The PDK used here is IHP SG13G2 with a modified .lib file: the timing, capacitance and power values were changed, while the .lef, .gds and wire RC files are unchanged. All results below are for the modified .lib, and differ from what the original PDK gives.

## config.mk

```make
export PLATFORM = ihp-sg13g2
export DESIGN_NAME = freq_uart_formatter
export DESIGN_NICKNAME = d
export VERILOG_FILES = /design/src/rtl/freq_uart_formatter.sv
export SDC_FILE = /design/constraint.sdc
export NUM_CORES = 1
export LEC_CHECK = 0
export BUFFER_PORTS_ARGS = -buffer_cell sg13g2_buf_4
export CAP_MARGIN = 10
export CELL_PAD_IN_SITES_DETAIL_PLACEMENT = 1
export CELL_PAD_IN_SITES_GLOBAL_PLACEMENT = 2
export CORE_UTILIZATION = 40
export CTS_CLUSTER_SIZE = 8
export DETAILED_ROUTE_END_ITERATION = 6
export GPL_TIMING_DRIVEN = 0
export HOLD_SLACK_MARGIN = 0.06
export LIB_FILES = /design/modified/sg13g2_stdcell_typ_1p20V_25C.lib
export PLACE_DENSITY = 0.82
export SLEW_MARGIN = 5
export SYNTH_ARGS = -nofsm -noshare
export SYNTH_HDL_FRONTEND = slang
export SYNTH_SLANG_ARGS = --single-unit
```

## constraint.sdc

```tcl
create_clock -name clk -period 1.3 [get_ports clk]
set_clock_uncertainty 0.05 [all_clocks]
set_input_delay 0.13 -clock clk [delete_from_list [all_inputs] [get_ports clk]]
set_output_delay 0.13 -clock clk [all_outputs]
set_load 0.05 [all_outputs]
```

## src/rtl/freq_uart_formatter.sv

```systemverilog
// freq_uart_formatter: turns each binary Hz measurement into the ASCII line
// "<decimal>[ Hz]\r\n" and streams it byte by byte over a valid/ready port.
// The binary-to-decimal step is a serial double-dabble, one input bit per clock.
module freq_uart_formatter #(
  parameter int WIDTH     = 32,
  parameter int DIGITS    = 10,
  parameter int SUFFIX_EN = 1
) (
  input  logic             clk,
  input  logic             rst_n,
  input  logic             freq_valid,
  input  logic [WIDTH-1:0] freq_value,
  output logic [7:0]       tx_data,
  output logic             tx_valid,
  input  logic             tx_ready,
  output logic             busy,
  output logic             dropped
);

  localparam int BCD_W = 4 * DIGITS;
  localparam int DIG_W = (DIGITS > 1) ? $clog2(DIGITS) : 1;
  localparam int CNT_W = $clog2(WIDTH);
  localparam logic [CNT_W-1:0] LAST_BIT = CNT_W'(WIDTH - 1);
  // Number of trailer bytes: " Hz\r\n" or just "\r\n"
  localparam logic [2:0] SUF_LEN = (SUFFIX_EN != 0) ? 3'd5 : 3'd2;

  typedef enum logic [2:0] {IDLE, CONV, SKIP, SEND_DIG, SEND_SUF} state_t;

  state_t             state_reg, state_next;
  logic [WIDTH-1:0]   shift_reg;
  logic [BCD_W-1:0]   bcd_reg;
  logic [BCD_W-1:0]   bcd_adj;
  logic [CNT_W-1:0]   bit_cnt_reg;
  logic [DIG_W-1:0]   dig_idx_reg;
  logic [DIG_W-1:0]   msd_idx;
  logic [3:0]         cur_digit;
  logic [2:0]         suf_idx_reg;
  logic [7:0]         suf_byte;
  logic [7:0]         tx_data_reg;
  logic               tx_valid_reg;
  logic               busy_reg;
  logic               dropped_reg;
  logic               accepted;
  logic               load_byte;
  logic               suf_last;

  assign tx_data  = tx_data_reg;
  assign tx_valid = tx_valid_reg;
  assign busy     = busy_reg;
  assign dropped  = dropped_reg;

  // A new byte may be loaded when the output slot is empty or is being drained
  assign accepted  = tx_valid_reg && tx_ready;
  assign load_byte = !tx_valid_reg || tx_ready;
  assign suf_last  = (suf_idx_reg == SUF_LEN);

  // Double-dabble correction: each BCD nibble >= 5 gets +3 before the shift
  generate
    for (genvar gi = 0; gi < DIGITS; gi++) begin : g_adj
      assign bcd_adj[4*gi +: 4] = (bcd_reg[4*gi +: 4] >= 4'd5) ?
                                  bcd_reg[4*gi +: 4] + 4'd3 : bcd_reg[4*gi +: 4];
    end
  endgenerate

  // Priority-encode the most significant non-zero digit (0 if value is zero)
  always_comb begin
    msd_idx = '0;
    for (int i = 0; i < DIGITS; i++) begin
      if (bcd_reg[4*i +: 4] != 4'd0) msd_idx = DIG_W'(i);
    end
  end

  // Select the digit currently being transmitted
  always_comb begin
    cur_digit = 4'd0;
    for (int i = 0; i < DIGITS; i++) begin
      if (dig_idx_reg == DIG_W'(i)) cur_digit = bcd_reg[4*i +: 4];
    end
  end

  // Trailer byte lookup
  always_comb begin
    suf_byte = 8'h0A;
    if (SUFFIX_EN != 0) begin
      case (suf_idx_reg)
        3'd0:    suf_byte = 8'h20;
        3'd1:    suf_byte = 8'h48;
        3'd2:    suf_byte = 8'h7A;
        3'd3:    suf_byte = 8'h0D;
        default: suf_byte = 8'h0A;
      endcase
    end else begin
      suf_byte = (suf_idx_reg == 3'd0) ? 8'h0D : 8'h0A;
    end
  end

  // FSM state register
  always_ff @(posedge clk or negedge rst_n) begin
    if (!rst_n) state_reg <= IDLE;
    else        state_reg <= state_next;
  end

  // FSM next-state logic
  always_comb begin
    state_next = state_reg;
    case (state_reg)
      IDLE:     if (freq_valid) state_next = CONV;
      CONV:     if (bit_cnt_reg == LAST_BIT) state_next = SKIP;
      SKIP:     state_next = SEND_DIG;
      SEND_DIG: if (load_byte && dig_idx_reg == '0) state_next = SEND_SUF;
      SEND_SUF: if (suf_last && accepted) state_next = IDLE;
      default:  state_next = IDLE;
    endcase
  end

  // Datapath: capture, conversion, byte loading and status flags
  always_ff @(posedge clk or negedge rst_n) begin
    if (!rst_n) begin
      shift_reg    <= '0;
      bcd_reg      <= '0;
      bit_cnt_reg  <= '0;
      dig_idx_reg  <= '0;
      suf_idx_reg  <= '0;
      tx_data_reg  <= 8'h00;
      tx_valid_reg <= 1'b0;
      busy_reg     <= 1'b0;
      dropped_reg  <= 1'b0;
    end else begin
      dropped_reg <= freq_valid && (state_reg != IDLE);
      case (state_reg)
        IDLE: begin
          if (freq_valid) begin
            shift_reg   <= freq_value;
            bcd_reg     <= '0;
            bit_cnt_reg <= '0;
            suf_idx_reg <= '0;
            busy_reg    <= 1'b1;
          end
        end
        CONV: begin
          bcd_reg     <= {bcd_adj[BCD_W-2:0], shift_reg[WIDTH-1]};
          shift_reg   <= shift_reg << 1;
          bit_cnt_reg <= bit_cnt_reg + 1'b1;
        end
        SKIP: dig_idx_reg <= msd_idx;
        SEND_DIG: begin
          if (load_byte) begin
            tx_data_reg  <= 8'h30 + {4'h0, cur_digit};
            tx_valid_reg <= 1'b1;
            if (dig_idx_reg != '0) dig_idx_reg <= dig_idx_reg - 1'b1;
            else                   suf_idx_reg <= '0;
          end
        end
        SEND_SUF: begin
          if (!suf_last && load_byte) begin
            tx_data_reg  <= suf_byte;
            tx_valid_reg <= 1'b1;
            suf_idx_reg  <= suf_idx_reg + 3'd1;
          end else if (suf_last && accepted) begin
            tx_valid_reg <= 1'b0;
            busy_reg     <= 1'b0;
          end
        end
        default: ;
      endcase
    end
  end

endmodule

```

## ihp-sg13g2_excerpts/config.mk

```make
# From ihp-sg13g2/config.mk (excerpt)
# A value set with ?= is a default, which the design's own settings replace.
export DONT_USE_CELLS += \
sg13g2_lgcp_1 \
sg13g2_sighold \
sg13g2_slgcp_1 \
sg13g2_dfrbp_2
export CORE_MARGIN ?= 17.5
export PLACE_DENSITY ?= 0.65
export MIN_ROUTING_LAYER    ?= Metal2
export MAX_ROUTING_LAYER    ?= Metal5
```

## ihp-sg13g2_excerpts/tech.lef

```lef
# From ihp-sg13g2/lef/sg13g2_tech.lef (excerpt)
LAYER Metal1
  TYPE ROUTING ;
  DIRECTION HORIZONTAL ;
  PITCH 0.42 ;
  WIDTH 0.16 ;
END Metal1
LAYER Metal2
  TYPE ROUTING ;
  DIRECTION VERTICAL ;
  PITCH 0.48 ;
  WIDTH 0.20 ;
END Metal2
LAYER Metal3
  TYPE ROUTING ;
  DIRECTION HORIZONTAL ;
  PITCH 0.42 ;
  WIDTH 0.20 ;
END Metal3
LAYER Metal4
  TYPE ROUTING ;
  DIRECTION VERTICAL ;
  PITCH 0.48 ;
  WIDTH 0.20 ;
END Metal4
LAYER Metal5
  TYPE ROUTING ;
  DIRECTION HORIZONTAL ;
  PITCH 0.42 ;
  WIDTH 0.20 ;
END Metal5
# From ihp-sg13g2/lef/sg13g2_stdcell.lef (excerpt)
SITE CoreSite
  CLASS CORE ;
  SIZE 0.48 BY 3.78 ;
END CoreSite
```

## ihp-sg13g2_excerpts/setRC.tcl

```tcl
# From ihp-sg13g2/setRC.tcl (excerpt)
# Resistance in kohm and capacitance in pF, per um of wire. Final timing uses extracted values instead.
set_layer_rc -layer Metal2 -resistance 2.53519E-03 -capacitance 1.69121E-04
set_layer_rc -layer Metal3 -resistance 1.54329E-03 -capacitance 1.82832E-04
set_layer_rc -layer Metal4 -resistance 6.31424E-04 -capacitance 1.66454E-04
set_layer_rc -layer Metal5 -resistance 6.84051E-04 -capacitance 8.57431E-05
set_wire_rc -signal -resistance 2.07259E-03 -capacitance 1.73072E-04
set_wire_rc -clock -resistance 2.48603E-03 -capacitance 1.44812E-04
```

## ihp-sg13g2_excerpts/modified/cells.lib

```liberty
/* modified .lib (not the original values) */
/* An excerpt, not the whole library; the values are the modified ones that the flow read. Cells:
   for some kinds of gate, the type with the most total area after synthesis. It also covers part of
   the worst setup path after synthesis. Some of that path's arcs have their delay table, with only
   the index points near the path's slews and loads. Of an arc's conditions, only those that set its
   delay on the path are kept. Further tables are examples, with their first few index points only.
   Everything else is left out. */
/* /design/modified/sg13g2_stdcell_typ_1p20V_25C.lib (modified) */
library (sg13g2_stdcell_typ_1p20V_25C) {
  delay_model : table_lookup;
  capacitive_load_unit (1,pf);
  leakage_power_unit : "1pW";
  time_unit : "1ns";
  voltage_unit : "1V";
  nom_voltage : 1.2;
  power_lut_template (POWER_7x7ds1) {
    variable_1 : input_transition_time;
    variable_2 : total_output_net_capacitance;
  }
  lu_table_template (TIMING_DELAY_7x7ds1) {
    variable_1 : input_net_transition;
    variable_2 : total_output_net_capacitance;
  }
  power_lut_template (passive_POWER_7x1ds1) {
    variable_1 : input_transition_time;
  }
  cell (sg13g2_a21oi_1) {
    area : 9.072;
    cell_leakage_power : 191.177;
    pin (Y) {
      direction : "output";
      function : "!((A1*A2)+B1)";
      timing () {
        related_pin : "B1";
        timing_sense : negative_unate;
        timing_type : combinational;
        when : "(A1 * !A2)";
        cell_fall (TIMING_DELAY_7x7ds1) {
          index_1 ("0.0186, 0.0966, 0.174");
          index_2 ("0.001, 0.0234, 0.039");
          values ( \
            "0.020035, 0.0669178, 0.098172", \
            "0.0396436, 0.108471, 0.142454", \
            "0.0500782, 0.139517, 0.179358" \
          );
        }
      }
    }
    pin (A1) {
      direction : "input";
      capacitance : 0.00352629;
      rise_capacitance : 0.00349353;
      fall_capacitance : 0.00355905;
    }
    pin (A2) {
      direction : "input";
      capacitance : 0.0035679;
      rise_capacitance : 0.00362211;
      fall_capacitance : 0.0035137;
    }
    pin (B1) {
      direction : "input";
      capacitance : 0.0033676;
      rise_capacitance : 0.0034501;
      fall_capacitance : 0.00328511;
    }
  }
  cell (sg13g2_and2_1) {
    area : 9.072;
    cell_leakage_power : 260.083;
    pin (X) {
      direction : "output";
      function : "(A*B)";
      timing () {
        related_pin : "B";
        timing_sense : positive_unate;
        timing_type : combinational;
        cell_rise (TIMING_DELAY_7x7ds1) {
          index_1 ("0.0186, 0.0966");
          index_2 ("0.001, 0.0234");
          values ( \
            "0.0878719, 0.173237", \
            "0.12621, 0.212553" \
          );
        }
      }
    }
    pin (A) {
      direction : "input";
      capacitance : 0.00277139;
      rise_capacitance : 0.00277336;
      fall_capacitance : 0.00276941;
    }
    pin (B) {
      direction : "input";
      capacitance : 0.00276437;
      rise_capacitance : 0.00282256;
      fall_capacitance : 0.00270619;
    }
  }
  cell (sg13g2_buf_8) {
    area : 23.5872;
    cell_leakage_power : 976.693;
    pin (X) {
      direction : "output";
      function : "A";
      timing () {
        related_pin : "A";
        timing_sense : positive_unate;
        timing_type : combinational;
        cell_fall (TIMING_DELAY_7x7ds1) {
          index_1 ("0.0186, 0.0966, 0.174");
          index_2 ("0.001, 0.1872");
          values ( \
            "0.0825834, 0.168445", \
            "0.131259, 0.218706", \
            "0.163667, 0.253949" \
          );
        }
      }
    }
    pin (A) {
      direction : "input";
      capacitance : 0.00839446;
      rise_capacitance : 0.00853467;
      fall_capacitance : 0.00825427;
    }
  }
  cell (sg13g2_dfrbpq_1) {
    area : 48.9888;
    cell_leakage_power : 913.824;
    pin (Q) {
      direction : "output";
      function : "IQ";
      timing () {
        related_pin : "CLK";
        timing_sense : non_unate;
        timing_type : rising_edge;
        cell_fall (TIMING_DELAY_7x7ds1) {
          index_1 ("0.0186, 0.0966");
          index_2 ("0.001, 0.0234");
          values ( \
            "0.140399, 0.190297", \
            "0.174624, 0.224636" \
          );
        }
      }
    }
    pin (CLK) {
      direction : "input";
      capacitance : 0.00265889;
      rise_capacitance : 0.00285058;
      fall_capacitance : 0.00243526;
      internal_power () {
        rise_power (passive_POWER_7x1ds1) {
          index_1 ("0.0186, 0.0966, 0.174");
          values ( \
            "0.0134771, 0.0130058, 0.013038" \
          );
        }
      }
    }
    pin (D) {
      direction : "input";
      capacitance : 0.00136284;
      rise_capacitance : 0.00135315;
      fall_capacitance : 0.00137253;
    }
    pin (RESET_B) {
      direction : "input";
      capacitance : 0.00488319;
      rise_capacitance : 0.00489273;
      fall_capacitance : 0.00487524;
    }
    ff (IQ,IQN) {
      clear : "RESET_B'";
      clocked_on : "CLK";
      next_state : "D";
    }
  }
  cell (sg13g2_inv_1) {
    area : 5.4432;
    cell_leakage_power : 99.5451;
    pin (Y) {
      direction : "output";
      function : "!(A)";
      timing () {
        related_pin : "A";
        timing_sense : negative_unate;
        timing_type : combinational;
        cell_rise (TIMING_DELAY_7x7ds1) {
          index_1 ("0.0186, 0.0966, 0.174");
          index_2 ("0.001, 0.0234, 0.039");
          values ( \
            "0.0252946, 0.104423, 0.157609", \
            "0.0489951, 0.156676, 0.211981", \
            "0.0608349, 0.198067, 0.259822" \
          );
        }
      }
    }
    pin (A) {
      direction : "input";
      capacitance : 0.00240866;
      rise_capacitance : 0.00245213;
      fall_capacitance : 0.0023652;
    }
  }
  cell (sg13g2_mux2_1) {
    area : 18.144;
    cell_leakage_power : 468.044;
    pin (X) {
      direction : "output";
      function : "(!S*A0)+(S*A1)";
      timing () {
        related_pin : "A0";
        timing_sense : positive_unate;
        timing_type : combinational;
        cell_rise (TIMING_DELAY_7x7ds1) {
          index_1 ("0.0186, 0.0966");
          index_2 ("0.001, 0.0234, 0.039");
          values ( \
            "0.115088, 0.217964, 0.282628", \
            "0.166823, 0.270183, 0.334988" \
          );
        }
      }
    }
    pin (A0) {
      direction : "input";
      capacitance : 0.00228005;
      rise_capacitance : 0.00231487;
      fall_capacitance : 0.00224523;
    }
    pin (A1) {
      direction : "input";
      capacitance : 0.00236538;
      rise_capacitance : 0.00240006;
      fall_capacitance : 0.0023307;
    }
    pin (S) {
      direction : "input";
      capacitance : 0.00414125;
      rise_capacitance : 0.0041792;
      fall_capacitance : 0.0041033;
    }
  }
  cell (sg13g2_nand2_1) {
    area : 7.2576;
    cell_leakage_power : 174.678;
    pin (Y) {
      direction : "output";
      function : "!(A*B)";
      timing () {
        related_pin : "A";
        timing_sense : negative_unate;
        timing_type : combinational;
        cell_rise (TIMING_DELAY_7x7ds1) {
          index_1 ("0.0186, 0.0966, 0.174");
          index_2 ("0.001, 0.0234, 0.039");
          values ( \
            "0.01772, 0.067751, 0.101475", \
            "0.0340904, 0.10102, 0.135947", \
            "0.0422599, 0.12738, 0.166479" \
          );
        }
      }
      internal_power () {
        related_pin : "B";
        rise_power (POWER_7x7ds1) {
          index_1 ("0.0186, 0.0966");
          index_2 ("0.001, 0.0234");
          values ( \
            "0.00222505, 0.00239335", \
            "0.00205104, 0.00223807" \
          );
        }
      }
    }
    pin (A) {
      direction : "input";
      capacitance : 0.00317452;
      rise_capacitance : 0.0032204;
      fall_capacitance : 0.00312864;
    }
    pin (B) {
      direction : "input";
      capacitance : 0.00327593;
      rise_capacitance : 0.00340563;
      fall_capacitance : 0.00314622;
    }
  }
  cell (sg13g2_nor2_1) {
    area : 7.2576;
    cell_leakage_power : 130.19;
    pin (Y) {
      direction : "output";
      function : "!(A+B)";
    }
    pin (A) {
      direction : "input";
      capacitance : 0.00285824;
      rise_capacitance : 0.00283145;
      fall_capacitance : 0.00288503;
    }
    pin (B) {
      direction : "input";
      capacitance : 0.00274392;
      rise_capacitance : 0.0028132;
      fall_capacitance : 0.00267462;
    }
  }
  cell (sg13g2_nor2_2) {
    area : 10.8864;
    pin (Y) {
      direction : "output";
      function : "!(A+B)";
      timing () {
        related_pin : "B";
        timing_sense : negative_unate;
        timing_type : combinational;
        cell_rise (TIMING_DELAY_7x7ds1) {
          index_1 ("0.0186, 0.0966");
          index_2 ("0.001, 0.0234, 0.039");
          values ( \
            "0.0335458, 0.107263, 0.156573", \
            "0.0557117, 0.143901, 0.194319" \
          );
        }
      }
    }
    pin (A) {
      direction : "input";
      capacitance : 0.00545512;
      rise_capacitance : 0.00541214;
      fall_capacitance : 0.0054981;
    }
    pin (B) {
      direction : "input";
      capacitance : 0.00526806;
      rise_capacitance : 0.00540605;
      fall_capacitance : 0.00513006;
    }
  }
  cell (sg13g2_o21ai_1) {
    area : 9.072;
    cell_leakage_power : 172.23;
    pin (Y) {
      direction : "output";
      function : "!((A1+A2)*B1)";
      timing () {
        related_pin : "A2";
        timing_sense : negative_unate;
        timing_type : combinational;
        cell_rise (TIMING_DELAY_7x7ds1) {
          index_1 ("0.0186, 0.0966");
          index_2 ("0.001, 0.0234, 0.039");
          values ( \
            "0.0456174, 0.168764, 0.252514", \
            "0.06856, 0.196554, 0.280578" \
          );
        }
      }
      internal_power () {
        related_pin : "B1";
        rise_power (POWER_7x7ds1) {
          index_1 ("0.0186, 0.0966");
          index_2 ("0.001, 0.0234, 0.039");
          values ( \
            "0.00179519, 0.00233957, 0.00233149", \
            "0.00163261, 0.00208938, 0.00213069" \
          );
        }
      }
    }
    pin (A1) {
      direction : "input";
      capacitance : 0.0030344;
      rise_capacitance : 0.00311776;
      fall_capacitance : 0.00295103;
    }
    pin (A2) {
      direction : "input";
      capacitance : 0.00300654;
      rise_capacitance : 0.00317479;
      fall_capacitance : 0.00283829;
    }
    pin (B1) {
      direction : "input";
      capacitance : 0.00288867;
      rise_capacitance : 0.00296966;
      fall_capacitance : 0.00280768;
    }
  }
  cell (sg13g2_or2_1) {
    area : 9.072;
    pin (X) {
      direction : "output";
      function : "(A+B)";
      timing () {
        related_pin : "A";
        timing_sense : positive_unate;
        timing_type : combinational;
        cell_fall (TIMING_DELAY_7x7ds1) {
          index_1 ("0.0186, 0.0966");
          index_2 ("0.001, 0.0234, 0.039");
          values ( \
            "0.0908737, 0.154228, 0.189536", \
            "0.119646, 0.183807, 0.219146" \
          );
        }
      }
    }
    pin (A) {
      direction : "input";
      capacitance : 0.00212313;
      rise_capacitance : 0.002115;
      fall_capacitance : 0.00213124;
    }
    pin (B) {
      direction : "input";
      capacitance : 0.00197552;
      rise_capacitance : 0.00202011;
      fall_capacitance : 0.00193093;
    }
  }
  cell (sg13g2_or4_1) {
    area : 14.5152;
    cell_leakage_power : 198.574;
    pin (X) {
      direction : "output";
      function : "(A+B+C+D)";
    }
    pin (A) {
      direction : "input";
      capacitance : 0.00222555;
      rise_capacitance : 0.00223688;
      fall_capacitance : 0.00221422;
    }
    pin (B) {
      direction : "input";
      capacitance : 0.00214755;
      rise_capacitance : 0.00217774;
      fall_capacitance : 0.00211737;
    }
    pin (C) {
      direction : "input";
      capacitance : 0.00211938;
      rise_capacitance : 0.00216322;
      fall_capacitance : 0.00207554;
    }
    pin (D) {
      direction : "input";
      capacitance : 0.00204877;
      rise_capacitance : 0.00213845;
      fall_capacitance : 0.00195909;
    }
  }
  cell (sg13g2_tielo) {
    area : 7.2576;
    cell_leakage_power : 82.7226;
    pin (L_LO) {
      direction : "output";
      function : "0";
    }
  }
  cell (sg13g2_xor2_1) {
    area : 14.5152;
    cell_leakage_power : 449.105;
    pin (X) {
      direction : "output";
      function : "(A^B)";
      timing () {
        related_pin : "A";
        timing_sense : non_unate;
        timing_type : combinational;
        cell_rise (TIMING_DELAY_7x7ds1) {
          index_1 ("0.0186, 0.0966");
          index_2 ("0.001, 0.0234, 0.039");
          values ( \
            "0.0839785, 0.272654, 0.401877", \
            "0.124896, 0.319987, 0.449631" \
          );
        }
      }
    }
    pin (A) {
      direction : "input";
      capacitance : 0.00476857;
      rise_capacitance : 0.00482533;
      fall_capacitance : 0.00471181;
    }
    pin (B) {
      direction : "input";
      capacitance : 0.00426256;
      rise_capacitance : 0.00432992;
      fall_capacitance : 0.00419519;
    }
  }
}
```

# results with the modified .lib
After elaboration in Yosys (flattened, before gate mapping). Index checks and enable logic that the tools add are counted. Widths: inputs -> output; s select.

Flip-flop bits (word level): 98. Bits of input ports: 36. Logic and storage cells: 155.

Add/subtract/negate cells: 14. Order comparisons: 10. Eq/ne operators: 28. Multiplexer cells: 59. Reductions and logical operators: 34.

Operators by type and width (count): $mux 4 (26); $pmux 40 s2 (1); $pmux 32 s2 (1); $ge 4x3->1 const B (10); $mux 40 (1); $reduce_bool 4->1 (10); $add 4x2->4 const B (9); $mux 32 (1); $mux 3 (10); $pmux 7 s4 (1); $ne 2x2->1 const B (9); $eq 4x3->1 const B (4); $mux 8 (2); $pmux 8 s2 (1); $pmux 3 s5 (1); $eq 3x2->1 const B (4); $pmux 5 s2 (1); $pmux 3 s3 (1); $reduce_and 3->1 (3); $eq 4x2->1 const B (2); $eq 4x4->1 const B (2); $pmux 4 s2 (1); $reduce_and 4->1 (2); $reduce_bool 2->1 (4); other kinds (22) (38).

Longest topological paths before layout.
Word-level depth: 14. Mapped depth: 9.

Worst setup path after synthesis. OpenSTA, ideal clock, no wires.

Path kind: register to register. Start: reg state_reg[1]. End: reg shift_reg[2]. Library setup time: 0.112 ns. Arrival time: 0.995 ns. Required time: 1.138 ns. Path slack: 0.144 ns. Cell stages (with the launch flop): 10. Buffers on the path: 4. Clock period less this slack: 1.156 ns. Cell sequence: dfrbpq_1 > buf_16 > or2_1 > buf_8 > nor2_2 > buf_8 > buf_16 > and2_1 > a21oi_1 > o21ai_1.

Cells in the longest elaborated chain, start to end: 3.

RTL lines: from (decl) (line 29) `state_t state_reg, state_next;`; from (signal assigned) (line 100) `else state_reg <= state_next;`; $eq 3x1->1 or $logic_not 3->1 (tied branches) (line 130) `case (state_reg)`; $reduce_bool 2->1 (no source line) or $ne 2x2->1 (tied branches); $reduce_and 2->1 (no source line); to (signal assigned) (line 133) `shift_reg <= freq_value;`; to (signal assigned) (line 142) `shift_reg <= shift_reg << 1;`; to (decl) (line 30) `logic [WIDTH-1:0] shift_reg;`.

Several ways; a longest one is shown, not always the timed one. A chain may end at the register's enable or synchronous reset.

Worst setup path in the final report.
Start: reg state_reg[1]. End: reg shift_reg[16].

The elaborated chain is that of the path after synthesis.

The excerpt's cells in the synthesized netlist.
Instances and area: dfrbpq_1 (count 97, total area 4751.9 sq um); o21ai_1 (count 140, total area 1270.1 sq um); nand2_1 (count 81, total area 587.9 sq um); and2_1 (count 52, total area 471.7 sq um); a21oi_1 (count 49, total area 444.5 sq um); buf_8 (count 16, total area 377.4 sq um); nor2_1 (count 31, total area 225.0 sq um); inv_1 (count 37, total area 201.4 sq um); mux2_1 (count 11, total area 199.6 sq um); or4_1 (count 6, total area 87.1 sq um); xor2_1 (count 6, total area 87.1 sq um); or2_1 (count 4, total area 36.3 sq um); nor2_2 (count 3, total area 32.7 sq um); tielo (count 1, total area 7.3 sq um); types not in the excerpt (22) (count 200, total area 2272.3 sq um); all cells (count 734, total area 11052.2 sq um).

Cell delays on the worst setup path before layout. OpenSTA, ideal clock, no wires.

Path kind: register to register. Launch clock arrival: 0.0000 ns.

Arc by arc: dfrbpq_1 (pins CLK to Q, edge in and out rise to fall, input transition 0.0000 ns, fanout 1, output load 0.0164 pF, arc delay 0.1666 ns); buf_16 (pins A to X, edge in and out fall to fall, input transition 0.0534 ns, fanout 8, output load 0.0285 pF, arc delay 0.1108 ns); or2_1 (pins A to X, edge in and out fall to fall, input transition 0.0295 ns, fanout 1, output load 0.0082 pF, arc delay 0.1154 ns); buf_8 (pins A to X, edge in and out fall to fall, input transition 0.0425 ns, fanout 9, output load 0.0239 pF, arc delay 0.1081 ns); nor2_2 (pins B to Y, edge in and out fall to rise, input transition 0.0332 ns, fanout 1, output load 0.0085 pF, arc delay 0.0634 ns); buf_8 (pins A to X, edge in and out rise to rise, input transition 0.0597 ns, fanout 8, output load 0.0708 pF, arc delay 0.1354 ns); buf_16 (pins A to X, edge in and out rise to rise, input transition 0.0649 ns, fanout 10, output load 0.0309 pF, arc delay 0.1104 ns); and2_1 (pins B to X, edge in and out rise to rise, input transition 0.0312 ns, fanout 1, output load 0.0034 pF, arc delay 0.1034 ns); a21oi_1 (pins B1 to Y, edge in and out rise to fall, input transition 0.0356 ns, fanout 1, output load 0.0028 pF, arc delay 0.0285 ns); o21ai_1 (pins A2 to Y, edge in and out fall to rise, input transition 0.0358 ns, fanout 1, output load 0.0014 pF, arc delay 0.0526 ns).

Arrival time: 0.9947 ns. Required time: 1.1384 ns. Path slack: 0.1436 ns.

# results with the modified .lib
==> results.md <==
- The run finished, with violations left.
- The final reports fail on fanout limit, setup timing.
- Synthesis produced a netlist whose cell count is 734.
- The area taken by multi-input logic gates is 5110 um^2.
- Registers take 4760 um^2.
- The signal on the critical path passes through buf_16 > or2_2 > nor2_2 > buf_8 > buf_16 > buf_16 > and2_1 > a21oi_2 > o21ai_1.
- The required time at the worst-slack endpoint is 1540 ps.
- The total routed wirelength is 29.4 mm.
- The share of Yosys cell area claimed by the top area cell type is 43.0%.
- Of the cells placed in the final design, the portion with a size suffix greater than 1 is 22.8%.
- The per-instance average area after synthesis is 15.1 um^2.
- For this run, the slowest stage of the critical path takes 180 ps.
- For this design, the sink count on the clock tree is 97.
- The initial antenna violation count is 0.
- Setup repair after global routing could not meet its margin everywhere.
- The number of global-route vias before repair was 6345.
- Pin placement for this block handled 47 I/O pins.
- The static leakage power is 1170 nW.
- The average wire per standard cell is 31.4 um.
- The CTS H-tree depth is 4.
- The count of buffers added on input and output ports is 45.
- TritonCTS built the clock tree.
- The x dimension of the die is 201 um.
- The average via count per standard cell is 6.47.
- Setup slack on the critical path of the routed design comes to -25.2 ps.
- Before antenna repair, the detailed router went through 4 iterations.
- STA classifies the critical path startpoint as a flop.
- The count of final max-slew check failures is 0.
- The most used flip-flop cell after synthesis is dfrbpq_1.
- The overall die area is 40500 um^2.
- The combined buffer and inverter count along the critical path is 4.
- Clock-pin slew was measured on the worst setup and hold paths at 40 ps.
- Across the run, the number of max-cap violations was 0.
- The register with the most flip-flops in the layout has 40 of them.
- Summed over all instances, the cell type with the most area after synthesis is dfrbpq_1.
- The detail route stage leaves a number of antenna-violating nets equal to 0.
- The region available for standard cell placement spans 26900 um^2.
- The power per unit of standard cell area is 1200 nW/um^2.
- IR analysis of the VDD net gives a maximum drop of 25.7 mV.
- Ranked by total cell area, the synthesized netlist is headed by dfrbpq_1 (43%), o21ai_1 (11%), nand2_1 (5.3%), and2_1 (4.3%), a21oi_1 (4.0%).
- After synthesis, the netlist uses 36 different library cells.
- The number of DRC markers in iteration 0 is 436.
- On the final layout, the worst hold slack is 198 ps.
- By count the netlist is led by o21ai_1 (140), dfrbpq_1 (97), nand2_1 (81).
- The final count of hold timing violations is 0.
- In this run, synthesis produced a sequential element count of 97.
- The start-to-end type of the worst setup path is flop to flop.
- The summed instance area of the synthesized netlist is 11100 um^2.
- In this run, CTS created clock tree buffers numbering 17.
- The routed length on Metal2 is 16.5 mm.
- The cell family contributing the most delay on the critical path is buffers and inverters.
- In this design, the critical path's most frequently occurring cell is buf_16.
- The cell sitting at the root of the clock tree is a buf_8.
- The synthesized net count is 770.
- The congestion estimate from routability-driven global placement came to 0.489.
- The effective utilization at floorplan is 41.1%.
- The number of fill cells is 1749.
- Entering global routing, the biggest net connects 17 pins.
- The count of unresolved DRC violations after routing is 0.
- The final route contains 6050 vias.
- The portion of the post-synthesis area used by sequential elements is 43.0%.
- The total congestion overflow is 0.
- In this run the tightest slew margin relative to its limit is 85.6%.
- The share of the cycle needed by the critical path after routing is 102%.
- The slowest cell on the critical path is dfrbpq_2.
- The flow inserted 0 tap cells.
- For this run, the share of the core covered by cells in the final layout is 55.8%.
- The biggest fanout along the worst timing path is 8.
- The tightest min-delay check is of the flop to flop type.
- The worst setup path is captured at a flop.
- In this run the vertical extent of the chip is 201 um.
- The shortest period the worst path allows is 1330 ps.
- After legalization and detailed placement, the total HPWL measured 20.3 mm.
- From synthesis to final layout, the design area changed by 35.9%.
- Derived from the worst setup path, the maximum achievable clock frequency is 755 MHz.
- The overall track demand over capacity in global routing is 9.70%.
- Among all cell types in the netlist, the one instantiated most often is o21ai_1.
- Wire segments on Metal3 add up to 11.8 mm in the final route.
- The number of max-fanout violations in the final report is 1.
- The number of synthesis warnings is 1.
- Setup violations remaining at the end of the flow were counted as 1.
- For this run, the post-layout net count is 958.
- The first global-routing pass estimated 44.7 mm of wire.
- Data on the critical path arrives at its endpoint at 1560 ps.
- The register-to-register setup slack is -30 ps.
- In this run the deepest clock path goes through 2 buffers.
- The count of standard-cell rows is 43.
- The Metal4 wirelength from detailed routing is 1.13 mm.
- The total inserted antenna cells is 0.
- The clock latency on the worst-skew pair is 410 ps.
- For the pin with the worst max-slew slack, the measured transition is 362 ps.
worst paths after layout:
kind / start / to / depth (start not counted)
max: state_reg[1] / shift_reg[16] / 9
min: shift_reg[22] / shift_reg[22] / 2
max reg2reg: state_reg[1] / shift_reg[16] / 9
min reg2reg: shift_reg[22] / shift_reg[22] / 2
max in group asynchronous: rst_n / shift_reg[21] / 5
min in group asynchronous: rst_n / tx_valid / 3
per-stage QoR:
step                TNS, ps  worst slack [ps]  area, um^2  instances  power [W]
floorplan                 0               144       11100        734     0.0117
finish                -25.2             -25.2       15000        935     0.0181
global placement      -53.3             -33.0       11700        779     0.0131
detailed placement   -73790             -1130       12100        840     0.0136
CTS                   -8930              -188       14800        924     0.0177
global route          -1320             -81.5       15000        935     0.0190
worst register-to-register path, stage delays in order, from the launching register on:
cell and delay [ps]:
dfrbpq_2 180, buf_16 100, or2_2 140, nor2_2 90, buf_8 150, buf_16 110, buf_16 90, and2_1 150
a21oi_2 50, o21ai_1 90
final cells by class:
cell class / count / share of cell area, %
timing repair buffer: 178 / 18.8
buffer: 67 / 8.18
clock buffer: 32 / 5.89
multi-input combinational: 522 / 34.0
tie: 1 / 0.0483
sequential: 97 / 31.7
inverter: 38 / 1.43
cell usage in the layout (no fill, tap or decap), drive strengths merged:
cell / Yosys / final
nor4: 9 / 9
nand3: 29 / 29
nand3b: 4 / 4
nand4: 2 / 2
dlygate4sd3: 0 / 34
a21oi: 50 / 50
nand2: 81 / 81
nor3: 14 / 14
a21o: 6 / 6
and3: 3 / 3
or2: 4 / 4
mux4: 2 / 2
mux2: 11 / 11
nor2b: 11 / 11
o21ai: 140 / 140
and2: 52 / 52
nor2: 34 / 34
nand2b: 20 / 20
or4: 6 / 6
a221oi: 4 / 4
xnor2: 4 / 4
a22oi: 30 / 30
inv: 38 / 38
buf: 76 / 243
xor2: 6 / 6
dfrbpq: 97 / 97
tielo: 1 / 1
power by group:
| part | internal (W) | total, W | switching, W |
|---|---|---|---|
| combinational | 0.00389 | 0.00805 | 0.00416 |
| sequential | 0.00699 | 0.00751 | 0.000526 |
| clock | 0.00156 | 0.00253 | 0.000971 |
| total | 0.0124 | 0.0181 | 0.00565 |
repair_timing:
item | in CTS | in global routing
resized for setup | 143 | 40
setup endpoints to repair | 101 | 92
hold buffers | 34 | 0
pin swaps | 17 | 23
hold endpoints to repair | 40 | 0
setup buffers | 20 | 21
metal layers:
| metal | part of all wire [%] | track usage, % |
|---|---|---|
| Metal4 | 3.8 | 0.165 |
| Metal5 | 0.058 | 0 |
| Metal2 | 56 | 25.6 |
| Metal3 | 40 | 14.2 |
cells by family (layout without fill, tap and decap cells):
kind of cell           after synthesis  count (layout)  synth area share, %
buffers and inverters              114             315                 12.0
XOR/XNOR                            10              10                 1.31
other                                1               1               0.0657
AND/OR/NAND/NOR                    269             269                 21.3
multiplexers                        13              13                 2.50
flip-flops                          97              97                 43.0
AO/OA/AOI/OAI                      230             230                 19.8
Note: power is estimated with default switching activity, not from simulation.
